<file path="config.mk">
export PLATFORM = ihp-sg13g2
export DESIGN_NAME = edge_stream_packer_flat
export DESIGN_NICKNAME = d
export VERILOG_FILES = /design/src/rtl/edge_stream_packer_pkg.sv /design/src/rtl/edge_stream_packer_if.sv /design/src/rtl/edge_stream_packer_fifo.sv /design/src/rtl/edge_stream_packer.sv /design/src/flat_wrapper.sv
export SDC_FILE = /design/constraint.sdc
export NUM_CORES = 1
export LEC_CHECK = 0
export ABC_AREA = 1
export CORE_UTILIZATION = 30
export DETAILED_ROUTE_END_ITERATION = 7
export DONT_BUFFER_PORTS = 1
export SYNTH_ARGS = -nofsm -noshare
export SYNTH_HDL_FRONTEND = slang
export SYNTH_HIERARCHICAL = 1
export SYNTH_SLANG_ARGS = --single-unit
</file>
<file path="constraint.sdc">
create_clock -name clk -period 1.26 [get_ports clk]
set_input_delay 0.315 -clock clk [delete_from_list [all_inputs] [get_ports clk]]
set_output_delay 0.315 -clock clk [all_outputs]
set_load 0.1 [all_outputs]
</file>
<file path="src/rtl/edge_stream_packer_pkg.sv">
// Shared word layout for the packed edge stream.
// The downstream frame-buffer writer imports this too, so both sides agree
// on lane order and on where the sof/eol flags sit in a FIFO entry.
package edge_stream_packer_pkg;

  localparam int LANE_W  = 8;
  localparam int LANES   = 4;
  localparam int WORD_W  = LANE_W * LANES;
  localparam int SOF_BIT = WORD_W;
  localparam int EOL_BIT = WORD_W + 1;
  localparam int ENTRY_W = WORD_W + 2;

  // One FIFO entry: {eol, sof, data}, first pixel in data[7:0]
  typedef struct packed {
    logic              eol;
    logic              sof;
    logic [WORD_W-1:0] data;
  } packed_word_t;

endpackage

</file>
<file path="src/rtl/edge_stream_packer_if.sv">
// Valid/ready word stream carrying packed edge pixels plus frame/line tags.
interface edge_stream_packer_if;
  import edge_stream_packer_pkg::*;

  logic              valid;
  logic              ready;
  logic [WORD_W-1:0] data;
  logic              sof;
  logic              eol;

  modport master (output valid, data, sof, eol, input ready);
  modport slave  (input valid, data, sof, eol, output ready);

endinterface

</file>
<file path="src/rtl/edge_stream_packer_fifo.sv">
// edge_pack_fifo: first-word-fall-through synchronous FIFO.
// Pointers carry one extra wrap bit so full and empty are distinguishable.
// A write while full is accepted only if a read frees an entry that cycle.
module edge_pack_fifo #(
  parameter int DEPTH = 16,
  parameter int WIDTH = 34
) (
  input  logic             clk,
  input  logic             rst_n,
  input  logic             wr_en,
  input  logic [WIDTH-1:0] wr_data,
  input  logic             rd_en,
  output logic [WIDTH-1:0] rd_data,
  output logic             full,
  output logic             empty
);

  localparam int AW = $clog2(DEPTH);

  logic [WIDTH-1:0] mem [DEPTH];
  logic [AW:0]      wr_ptr;
  logic [AW:0]      rd_ptr;
  logic             do_write;
  logic             do_read;

  assign empty    = (wr_ptr == rd_ptr);
  assign full     = (wr_ptr[AW] != rd_ptr[AW]) && (wr_ptr[AW-1:0] == rd_ptr[AW-1:0]);
  assign do_read  = rd_en && !empty;
  assign do_write = wr_en && (!full || do_read);
  // Head is forced to zero when empty so the port never shows stale data
  assign rd_data  = empty ? '0 : mem[rd_ptr[AW-1:0]];

  // Storage array; contents are only visible through a valid pointer
  always_ff @(posedge clk) begin
    if (do_write) mem[wr_ptr[AW-1:0]] <= wr_data;
  end

  // Pointer advance on accepted writes and reads
  always_ff @(posedge clk or negedge rst_n) begin
    if (!rst_n) begin
      wr_ptr <= '0;
      rd_ptr <= '0;
    end else begin
      if (do_write) wr_ptr <= wr_ptr + 1'b1;
      if (do_read)  rd_ptr <= rd_ptr + 1'b1;
    end
  end

endmodule

</file>
<file path="src/rtl/edge_stream_packer.sv">
// edge_stream_packer: packs four 8-bit edge pixels into a 32-bit word,
// tags it with sof/eol, and queues it in a FWFT FIFO toward the master port.
// A completed word is registered one cycle before entering the FIFO.
// Words that find the FIFO full are dropped and flagged in sticky overflow.
// Optional macro EDGE_PACK_STATS_EN adds edge_count, the number of nonzero
// pixels in the last completed frame (dropped words included).
module edge_stream_packer
  import edge_stream_packer_pkg::*;
#(
  parameter int IMG_WIDTH  = 640,
  parameter int IMG_HEIGHT = 480,
  parameter int FIFO_DEPTH = 16
) (
  input  logic                        clk,
  input  logic                        rst_n,
  input  logic                        din_valid,
  input  logic [LANE_W-1:0]           edge_data,
  edge_stream_packer_if.master        m,
  output logic                        overflow,
  output logic                        frame_done
`ifdef EDGE_PACK_STATS_EN
  ,
  output logic [31:0]                 edge_count
`endif
);

  localparam int XW = $clog2(IMG_WIDTH);
  localparam int YW = (IMG_HEIGHT > 1) ? $clog2(IMG_HEIGHT) : 1;

  logic [XW-1:0]           x;
  logic [YW-1:0]           y;
  logic [3*LANE_W-1:0]     asm_lo;
  packed_word_t            word_q;
  logic                    word_pending;
  logic                    last_x;
  logic                    last_y;
  logic                    fifo_full;
  logic                    fifo_empty;
  packed_word_t            head;

  assign last_x = (x == XW'(IMG_WIDTH - 1));
  assign last_y = (y == YW'(IMG_HEIGHT - 1));

  // Pixel position counters; the first valid pixel after reset is (0,0)
  always_ff @(posedge clk or negedge rst_n) begin
    if (!rst_n) begin
      x <= '0;
      y <= '0;
    end else if (din_valid) begin
      if (last_x) begin
        x <= '0;
        y <= last_y ? '0 : y + 1'b1;
      end else begin
        x <= x + 1'b1;
      end
    end
  end

  // Lane assembly; the fourth pixel goes straight into the completed word
  always_ff @(posedge clk or negedge rst_n) begin
    if (!rst_n) begin
      asm_lo       <= '0;
      word_q       <= '0;
      word_pending <= 1'b0;
      frame_done   <= 1'b0;
    end else begin
      word_pending <= din_valid && (x[1:0] == 2'd3);
      frame_done   <= din_valid && last_x && last_y;
      if (din_valid) begin
        case (x[1:0])
          2'd0: asm_lo[7:0]   <= edge_data;
          2'd1: asm_lo[15:8]  <= edge_data;
          2'd2: asm_lo[23:16] <= edge_data;
          default: begin
            word_q.data <= {edge_data, asm_lo};
            word_q.sof  <= (x == XW'(3)) && (y == '0);
            word_q.eol  <= last_x;
          end
        endcase
      end
    end
  end

  // Sticky overflow: pending word meets a full FIFO with no read to free it
  always_ff @(posedge clk or negedge rst_n) begin
    if (!rst_n) overflow <= 1'b0;
    else if (word_pending && fifo_full && !m.ready) overflow <= 1'b1;
  end

  edge_pack_fifo #(
    .DEPTH (FIFO_DEPTH),
    .WIDTH (ENTRY_W)
  ) u_fifo (
    .clk     (clk),
    .rst_n   (rst_n),
    .wr_en   (word_pending),
    .wr_data (word_q),
    .rd_en   (m.ready),
    .rd_data (head),
    .full    (fifo_full),
    .empty   (fifo_empty)
  );

  assign m.valid = !fifo_empty;
  assign m.data  = head.data;
  assign m.sof   = head.sof;
  assign m.eol   = head.eol;

`ifdef EDGE_PACK_STATS_EN
  logic [31:0] edge_acc;
  logic        pix_nz;

  assign pix_nz = (edge_data != '0);

  // Per-frame nonzero pixel count, published when the last pixel is sampled
  always_ff @(posedge clk or negedge rst_n) begin
    if (!rst_n) begin
      edge_acc   <= '0;
      edge_count <= '0;
    end else if (din_valid) begin
      if (last_x && last_y) begin
        edge_count <= edge_acc + 32'(pix_nz);
        edge_acc   <= '0;
      end else begin
        edge_acc   <= edge_acc + 32'(pix_nz);
      end
    end
  end
`endif

endmodule

</file>
<file path="src/flat_wrapper.sv">
// flat-port wrapper written by rule: the top's interface ports become plain ports
module edge_stream_packer_flat import edge_stream_packer_pkg::*;
#(
  parameter int IMG_WIDTH  = 640,
  parameter int IMG_HEIGHT = 480,
  parameter int FIFO_DEPTH = 16
)
  (clk, rst_n, din_valid, edge_data, overflow, frame_done, m_valid, m_data, m_sof, m_eol, m_ready);
  edge_stream_packer_if m_i ();
  input  logic clk;
  input  logic rst_n;
  input  logic din_valid;
  input  logic [LANE_W-1:0] edge_data;
  output logic overflow;
  output logic frame_done;
  output wire logic [$bits(m_i.valid)-1:0] m_valid;
  output wire logic [$bits(m_i.data)-1:0] m_data;
  output wire logic [$bits(m_i.sof)-1:0] m_sof;
  output wire logic [$bits(m_i.eol)-1:0] m_eol;
  input wire logic [$bits(m_i.ready)-1:0] m_ready;
  assign m_valid = m_i.valid;
  assign m_data = m_i.data;
  assign m_sof = m_i.sof;
  assign m_eol = m_i.eol;
  assign m_i.ready = m_ready;
  edge_stream_packer #(.IMG_WIDTH(IMG_WIDTH), .IMG_HEIGHT(IMG_HEIGHT), .FIFO_DEPTH(FIFO_DEPTH)) u_core (.clk(clk), .rst_n(rst_n), .din_valid(din_valid), .edge_data(edge_data), .m(m_i), .overflow(overflow), .frame_done(frame_done));
endmodule
</file>
==> results of run 1 <==
registers in the layout, indices dropped and copies added, names as in the netlist:
register              count
u_core/u_fifo/mem       544
u_core/word_q            34
u_core/asm_lo            24
u_core/x                 10
u_core/y                  9
u_core/u_fifo/rd_ptr      5
u_core/u_fifo/wr_ptr      5
u_core/frame_done         1
u_core/overflow           1
u_core/word_pending       1
layer usage:
layer	share of wire [%]	GRT usage, %
Metal2	52	18.5
Metal3	44	12.8
Metal4	3.5	0.129
Metal5	0.19	0.0346
power breakdown:
part | switching (mW) | internal, mW
Combinational | 17.0 | 14.1
Sequential | 2.68 | 34.0
Clock | 6.24 | 11.2
Total | 25.9 | 59.3
worst reg2reg max path, stage by stage, from the launching register on:
cell	delay [ns]
dfrbpq_2	0.23
buf_8	0.12
xnor2_1	0.11
nand2_2	0.05
nor2_2	0.05
buf_1	0.07
nand3_1	0.05
buf_8	0.10
buf_1	0.07
nand3_1	0.16
buf_2	0.15
nor2b_2	0.13
buf_8	0.14
buf_1	0.10
nand2_2	0.06
nand2_2	0.03
stage by stage:
stage                     TNS [ns]  setup slack (ns)
after floorplan             -11.48            -0.378
after global placement     -196.91            -0.523
after detailed placement   -210.63            -0.493
after CTS                  -175.83            -0.756
after global routing       -315.05            -0.955
final                      -235.36            -0.712
timing repair:
| action | 4_1_cts | 5_1_grt |
|---|---|---|
| setup buffers | 14 | 76 |
| hold buffers | 2 | 1 |
| resized for setup | 108 | 584 |
| pin swaps | 33 | 153 |
| setup endpoints to repair | 588 | 592 |
| hold endpoints to repair | 2 | 1 |
| gates cloned | 0 | 0 |
cell families (layout without fill, tap and decap cells):
logic type | count (synthesis) | after routing
AO/OA/AOI/OAI | 363 | 363
multiplexers | 24 | 24
XOR/XNOR | 21 | 21
AND/OR/NAND/NOR | 2309 | 2309
buffers and inverters | 427 | 925
other | 1 | 544
flip-flops | 634 | 634
final cells by class:
cell class / count / area (um^2) / share of cell area (%)
multi-input cells: 2717 / 25400 / 31.8
clock inverters: 2 / 18.1 / 0.0227
tie cells: 544 / 3950 / 4.93
inverters: 101 / 586 / 0.732
repair buffers: 725 / 14600 / 18.3
flip-flops and latches: 634 / 31100 / 38.8
clock buffers: 97 / 4400 / 5.50
cell usage in the layout (no fill, tap or decap), types with 32 or more instances in the layout:
| master | synthesis | routed |
|---|---|---|
| a21oi_2 | 0 | 67 |
| nand3_1 | 223 | 223 |
| buf_8 | 80 | 252 |
| buf_16 | 25 | 219 |
| a21oi_1 | 219 | 152 |
| dfrbpq_1 | 634 | 632 |
| buf_1 | 95 | 208 |
| a22oi_1 | 51 | 51 |
| nand2b_1 | 163 | 162 |
| nor3_2 | 3 | 32 |
| inv_1 | 99 | 95 |
| buf_4 | 44 | 59 |
| buf_2 | 82 | 81 |
| o21ai_1 | 91 | 91 |
| nand2_2 | 483 | 811 |
| tiehi | 1 | 544 |
| nand2_1 | 1314 | 986 |
worst max path at each step:
stage                                  from          to  cells past startpoint
floorplan           u_core/u_fifo/rd_ptr[1]  m_data[14]                     11
global placement    u_core/u_fifo/rd_ptr[1]   m_data[4]                      9
detailed placement  u_core/u_fifo/rd_ptr[1]   m_data[4]                      9
CTS                 u_core/u_fifo/rd_ptr[1]  m_data[30]                     11
global route        u_core/u_fifo/rd_ptr[0]  m_data[16]                     11
finish              u_core/u_fifo/rd_ptr[1]  m_data[13]                     12
==> reports/results.ini, run 1 <==
[placed_design]
place_congestion=0.461
place_hpwl_um=106000
place_area_um2=69900
io_buffers=0
post-place-cells=4633

[route]
vias=27200
drtPass1Iterations=5
drc_errors=0
wl_metal2_um=75700
wl_metal4_um=5110
routed-wl-metal3_um=64500
wl_um=146000
drtAntennaViolNets=0
vias_per_cell=5.65
wl_per_cell_um=30.2
detail_route.iter0.violations=1402

[critical_path]
cpLargestDelayFamily=buffers and inverters
crit_required_ns=0.94
r2r_setup_slack_ns=-0.48
critPathSlowestCell=dfrbpq_2
r2r_start=u_core/u_fifo/rd_ptr[0]
r2r-end=u_core/u_fifo/mem[2][27]
path_cells=inv_4 > nor2_2 > buf_8 > buf_8 > buf_16 > buf_16 > buf_16 > a22oi_1 > a21oi_1 > nor3_2 > nor3_2 > buf_8
worstSetupPathType=flop to output port
crit_path_start_kind=flop
worst_r2r_path_depth=15
crit_buf_inv=7
path_max_fanout=7
cp_slowest_stage_delay_ns=0.22
critPathCaptureType=output port
critical_path_arrival_ns=1.66

[clock_tree]
clk_latency_ns=0.36
cts_tree=built
cts_root_buf=buf_16
htreeDepth=4
numCtsBuffers=97
clockBufferDepth=3
clkSinkCount=634
clk_pin_slew_ns=0.02

[timing]
worst_slack_ns=-0.712
min_period_ns=1.97
worst_pin_slew_ns=0.434
clock_skew_ns=0.0156
relSlewSlack_pct=82.7
rsz0062_at_grt=true
fmax_ghz=0.507
setup_viol=590
finalCritPeriodShare_pct=157
holdWs_ns=0.0951
hold_violations=0
drv_fanout=1
slew_violations=0

[layout]
fin_cells=4820
fin_nets=4832
num_antenna_cells=0
fillers=12000
design_area_um2=80100
area_growth_pct=32.7
fin_util_pct=40.1
drive_gt1_share_pct=32.2

[pwr]
p_total_mw=85.2
max-vdd-ir-drop_mv=50.5
p_leak_nw=8180
power.density_nw_per_um2=1060

[yosys]
netlist_area_um2=60300
ys_ff_latch=634
syn_area_per_cell_um2=16.0
yosys_warnings=5
ys_seq_area_share_pct=51.5
synth_mux_area_share_pct=0.722
synth_comb_area_leader=simple AND/OR/NAND/NOR gates
synth.area.top_cells=dfrbpq_1 (51%), nand2_1 (16%), nand2_2 (8.7%)
ys_top_cells_by_count=nand2_1 (1314), dfrbpq_1 (634), nand2_2 (483), nand3_1 (223), a21oi_1 (219)
synthCells=3779
synthFlopType=dfrbpq_1
synth_compound_area_share_pct=5.62
yosysUniqueCellTypes=30
yosysTopAreaCell=dfrbpq_1
yosysMostFrequentCell=nand2_1
synth_top_area_share_pct=51.5
synthSimpleGateAreaFrac_pct=32.3
synth_xor_xnor_area_share_pct=0.505

[status]
violations=fanout limit, setup timing
status=finished, violations left

[die]
die_y_um=483
die_x_um=483
die_area_um2=234000
core.rowCount=118
boundaryPins=49
core-area_um2=200000
initial_core_util_pct=30.2
taps=0

[grt]
grt_pass1_wl_um=208000
grt_max_degree=91
grt_pass1_vias=27100
antenna_found_initial=0
grt_use_total_pct=7.74
gr-total-overflow=0

[flow_run]
maxCapViolCount=0

[min_path]
hp-class=primary input to asynchronous set/reset pin

Note: power is estimated with default switching activity, not from simulation.
==> run 2, diff against run 1 <==
Settings changed: PLACE_DENSITY from default to 0.45.
==> reports/results.ini, run 2 (synthesis gave the netlist of run 1 again) <==
[die]
die_area_um2=234000
die_x_um=483
core-area_um2=200000
boundaryPins=49
initial_core_util_pct=30.2
taps=0
core.rowCount=118
die_y_um=483

[route]
detail_route.iter0.violations=1146
drtAntennaViolNets=0
wl_um=152000
vias_per_cell=5.44
drc_errors=0
vias=25900
wl_per_cell_um=31.8
drtPass1Iterations=5

[timing]
setup_viol=585
hold_violations=0
finalCritPeriodShare_pct=156
min_period_ns=1.97
drv_fanout=1
clock_skew_ns=0.0104
fmax_ghz=0.509
worst_slack_ns=-0.706
rsz0062_at_grt=true
slew_violations=0
worst_pin_slew_ns=0.434
tns_ns=-140.03
relSlewSlack_pct=82.7

[status]
violations=fanout limit, setup timing
status=finished, violations left

[pwr]
power.density_nw_per_um2=1090
p_total_mw=83.5
p_leak_nw=8260
max-vdd-ir-drop_mv=74.5

[layout]
drive_gt1_share_pct=25.2
num_antenna_cells=0
fin_util_pct=38.2
layout_common_cells=nand2_1 (1300), dfrbpq_1 (631), tiehi (544)
fin_cells=4762
fin_nets=4775
area_growth_pct=26.6
final_common_cell=nand2_1
largest_register_ffs=544

[placed_design]
place_ws_ns=-0.476
post-place-cells=4633
place_hpwl_um=114000
io_buffers=0
place_congestion=0.451

[grt]
grt_pass1_vias=27400
grt_max_degree=91
antenna_found_initial=0
grt_use_total_pct=8.36
grt_pass1_wl_um=220000
gr-total-overflow=0

[critical_path]
r2r_start=u_core/u_fifo/rd_ptr[0]
critPathCaptureType=output port
critPathSlowestCell=nor3_2
crit_cells=11
crit_end=m_data[2]
startpoint=u_core/u_fifo/rd_ptr[0]
cp_slowest_stage_delay_ns=0.21
worst_r2r_path_depth=14
worstSetupPathType=flop to output port
crit_required_ns=0.94
path_cells=buf_8 > nor2_2 > buf_8 > buf_16 > buf_16 > a22oi_1 > nand3_1 > a21oi_2 > nor3_2 > buf_8 > buf_16
r2r-end=u_core/u_fifo/mem[13][17]
r2r_setup_slack_ns=-0.29
critical_path_arrival_ns=1.65
crit_buf_inv=6
cpLargestDelayFamily=buffers and inverters
path_max_fanout=6
crit_path_start_kind=flop

[clock_tree]
numCtsBuffers=97
cts_root_buf=buf_16
htreeDepth=4
clk_latency_ns=0.35
clk_pin_slew_ns=0.02
clockBufferDepth=3
clkSinkCount=634
cts_tree=built

[flow_run]
maxCapViolCount=0

[min_path]
hp-class=primary input to asynchronous set/reset pin

[run 2: worst min path at each step]
stage / cells after the start / from / slack (ns) / to
3_5_place_dp: 2 / u_core/u_fifo/mem[13][27] / 0.28 / u_core/u_fifo/mem[13][27]
3_3_place_gp: 2 / u_core/asm_lo[0] / 0.28 / u_core/asm_lo[0]
5_1_grt: 0 / rst_n / 0.01 / u_core/asm_lo[4]
4_1_cts: 0 / rst_n / 0.02 / u_core/x[6]
2_1_floorplan: 1 / u_core/y[5] / 0.26 / u_core/frame_done
6_report: 0 / rst_n / 0.08 / u_core/asm_lo[4]
[run 2: metrics by stage]
step | area (um^2) | hold slack, ns
2_1_floorplan | 64800 | 0.262
3_3_place_gp | 70300 | 0.279
3_5_place_dp | 70300 | 0.281
4_1_cts | 76000 | 0.0250
5_1_grt | 76400 | 0.0138
6_report | 76400 | 0.0820
[run 2: what timing repair did]
action / CTS / global route
cloned: 0 / 0
hold buffers: 2 / 1
setup endpoints to repair: 587 / 588
setup buffers: 25 / 8
hold endpoints to repair: 2 / 2
resized for setup: 116 / 51
pin swaps: 46 / 56
[run 2: layer usage]
layer	global-route usage (%)	vias to the layer above	wire (um)
Metal5	0	-	0
Metal1	-	13900	-
Metal2	19.2	11800	77900
Metal4	0.0619	0	2090
Metal3	14.5	236	71700
[run 2: area by class of cell]
| cell class | count | area (um^2) |
|---|---|---|
| Timing Repair Buffer | 668 | 12100 |
| Sequential cell | 634 | 31100 |
| Fill cell | 12500 | 123000 |
| Multi-Input combinational cell | 2717 | 24200 |
| Inverter | 101 | 579 |
| Tie cell | 544 | 3950 |
| Clock buffer | 98 | 4450 |
[run 2: power breakdown]
| part | switching [mW] | internal [mW] |
|---|---|---|
| logic | 16.4 | 12.9 |
| clock network | 6.37 | 11.3 |
| registers | 2.60 | 33.9 |
| total | 25.3 | 58.2 |
==> run 3, diff against run 2 <==
Settings changed: ABC_AREA 1 to default, GPL_ROUTABILITY_DRIVEN from default to 1, PLACE_DENSITY 0.45 to 0.44.
Clock period 1.26 ns to 2.2 ns, I/O delays scaled along.
==> reports/results.ini, run 3 <==
[yosys]
synth.area.top_cells=dfrbpq_1 (58%), mux2_1 (21%), mux4_1 (9.7%)
ys_top_cells_by_count=dfrbpq_1 (634), mux2_1 (613), mux4_1 (136), buf_1 (108), a22oi_1 (46)
synth_compound_area_share_pct=1.89
syn_area_per_cell_um2=28.8
synth_comb_area_leader=multiplexers
yosysMostFrequentCell=dfrbpq_1
synth_mux_area_share_pct=30.7
yosysUniqueCellTypes=35
ys_ff_latch=634
ys_seq_area_share_pct=58.4
synth_xor_xnor_area_share_pct=0.765
synthFlopType=dfrbpq_1
netlist_area_um2=53200
yosysTopAreaCell=dfrbpq_1
synthSimpleGateAreaFrac_pct=2.31
synthCells=1848
yosys_warnings=5
synth_top_area_share_pct=58.4

[placed_design]
place_hpwl_um=76700
post-place-cells=2500
io_buffers=0
place_congestion=0.449
place_ws_ns=0.0700

[layout]
largest_register_ffs=544
final_common_cell=dfrbpq_1
fin_cells=2630
fin_nets=2643
num_antenna_cells=0
fillers=10400
layout_common_cells=dfrbpq_1 (628), mux2_1 (613), tiehi (544)
area_growth_pct=19.9
drive_gt1_share_pct=13.1

[route]
drc_errors=0
wl_per_cell_um=40.8
drtPass1Iterations=4
vias=16100
wl_metal2_um=55100
wl_metal4_um=575
drtAntennaViolNets=0
detail_route.iter0.violations=554
wl_um=107000
routed-wl-metal3_um=51600
vias_per_cell=6.11

[grt]
grt_pass1_vias=18200
grt_use_total_pct=6.68
grt_use_metal4_pct=0
grt_use_metal2_pct=15.2
grt_max_degree=91
grtUsagemetal3_pct=11.8
antenna_found_initial=0
top_usage_layer=Metal2
gr-total-overflow=0
grt_pass1_wl_um=155000

[critical_path]
r2r-end=u_core/u_fifo/mem[12][6]
crit_path_start_kind=flop
r2r_start=u_core/u_fifo/rd_ptr[1]
r2r_setup_slack_ns=0.12
critical_path_arrival_ns=1.63
crit_end=m_data[8]
critPathCaptureType=output port
crit_required_ns=1.65
path_max_fanout=8
worst_r2r_path_depth=10
startpoint=u_core/u_fifo/rd_ptr[1]
worstSetupPathType=flop to output port

[clock_tree]
clk_latency_ns=0.35
numCtsBuffers=97
clkSinkCount=634
postCtsHoldBufs=0
clk_pin_slew_ns=0.02
htreeDepth=4
cts_tree=built
cts_root_buf=buf_16
clockBufferDepth=3

[pwr]
p_total_mw=45.4
swShare_pct=24.2
internal-power_mw=34.4
power.density_nw_per_um2=712
p_leak_nw=7430
clkPwrFrac_pct=22.0
max-vdd-ir-drop_mv=7.79
power.switching_mw=11.0
combPwrFrac_pct=30.0
pwr-share-seq_pct=48.0

[die]
core.rowCount=110
taps=0
boundaryPins=49
core-area_um2=175000
die_y_um=456
die_area_um2=208000
initial_core_util_pct=30.4
die_x_um=456

[timing]
slew_violations=0
worst_slack_ns=0.0213
tns_ns=0
fmax_ghz=0.459
relSlewSlack_pct=76.9
drv_fanout=1
min_period_ns=2.18
clock_skew_ns=0.0110
worst_pin_slew_ns=0.578
finalCritPeriodShare_pct=99.0
rsz0062_at_grt=true
hold_violations=0
setup_viol=0

[status]
status=finished, violations left
violations=fanout limit

[flow_run]
maxCapViolCount=0

[min_path]
hp-class=primary input to flop
hold_start=din_valid

-- run 3: changes by cell type after synthesis, sizes merged, moves of 136 or more --
cell	previous run	this run
nand2	1797	12
mux2	24	613
nand3	223	10
a21oi	219	30
nand2b	163	9
mux4	0	136
-- run 3: power by group through the flow --
stage                     Combinational [mW]  Clock (mW)  Sequential, mW
after floorplan                         9.37           0            21.1
after global placement                  12.3           0            21.9
after detailed placement                12.3           0            21.9
after CTS                               13.4        10.1            21.8
after global routing                    14.5        10.5            22.1
final                                   13.6        9.99            21.8
-- run 3: logic make-up (layout without fill, tap and decap cells) --
logic type,Yosys count,count (layout)
other,1,544
XOR/XNOR,28,28
AO/OA/AOI/OAI,96,96
multiplexers,749,749
AND/OR/NAND/NOR,126,126
buffers and inverters,214,453
flip-flops,634,634
-- run 3: final cells by class --
type	instances	area, um^2	area share, %
Clock buffer	98	4450	6.97
Inverter	9	52.6	0.0826
Multi-Input combinational cell	999	19100	30.0
Sequential cell	634	31100	48.7
Tie cell	544	3950	6.19
Timing Repair Buffer	346	5110	8.02
-- run 3: repair_timing --
item,CTS,global route
pin swaps,29,34
resized for setup,143,47
setup buffers,19,19
setup endpoints to repair,35,51
endpoints found under the hold margin,0,0
-- run 3: critical path, stage by stage (launching register included) --
cell,delay [ns]
dfrbpq_2,0.21
buf_8,0.09
buf_4,0.09
buf_16,0.09
mux4_1,0.19
nor2b_1,0.10
a21oi_1,0.06
a221oi_1,0.27
buf_8,0.18
-- run 3: worst min-delay path by stage --
| stage | to | slack (ns) | cells after the start |
|---|---|---|---|
| 2_1_floorplan | u_core/u_fifo/wr_ptr[4] | 0.26 | 1 |
| 3_3_place_gp | u_core/u_fifo/wr_ptr[4] | 0.28 | 1 |
| 3_5_place_dp | u_core/u_fifo/wr_ptr[4] | 0.28 | 1 |
| 4_1_cts | u_core/x[0] | 0.21 | 1 |
| 5_1_grt | u_core/x[0] | 0.22 | 1 |
| 6_report | u_core/x[0] | 0.28 | 1 |
-- run 3: routing by layer --
| metal | vias to the layer above | share of wire [%] |
|---|---|---|
| Metal1 | 8494 | - |
| Metal2 | 7481 | 51 |
| Metal3 | 93 | 48 |
| Metal4 | 0 | 0.54 |
| Metal5 | - | 0 |
-- run 3: through the flow --
step                      utilization, %  instance area [um^2]  hold WS (ns)
after floorplan                        -                 57300         0.264
after global placement              32.8                 57400         0.277
after detailed placement            32.8                 57400         0.277
after CTS                           36.2                 63200         0.207
after global routing                36.5                 63700         0.218
final                               36.5                 63700         0.284
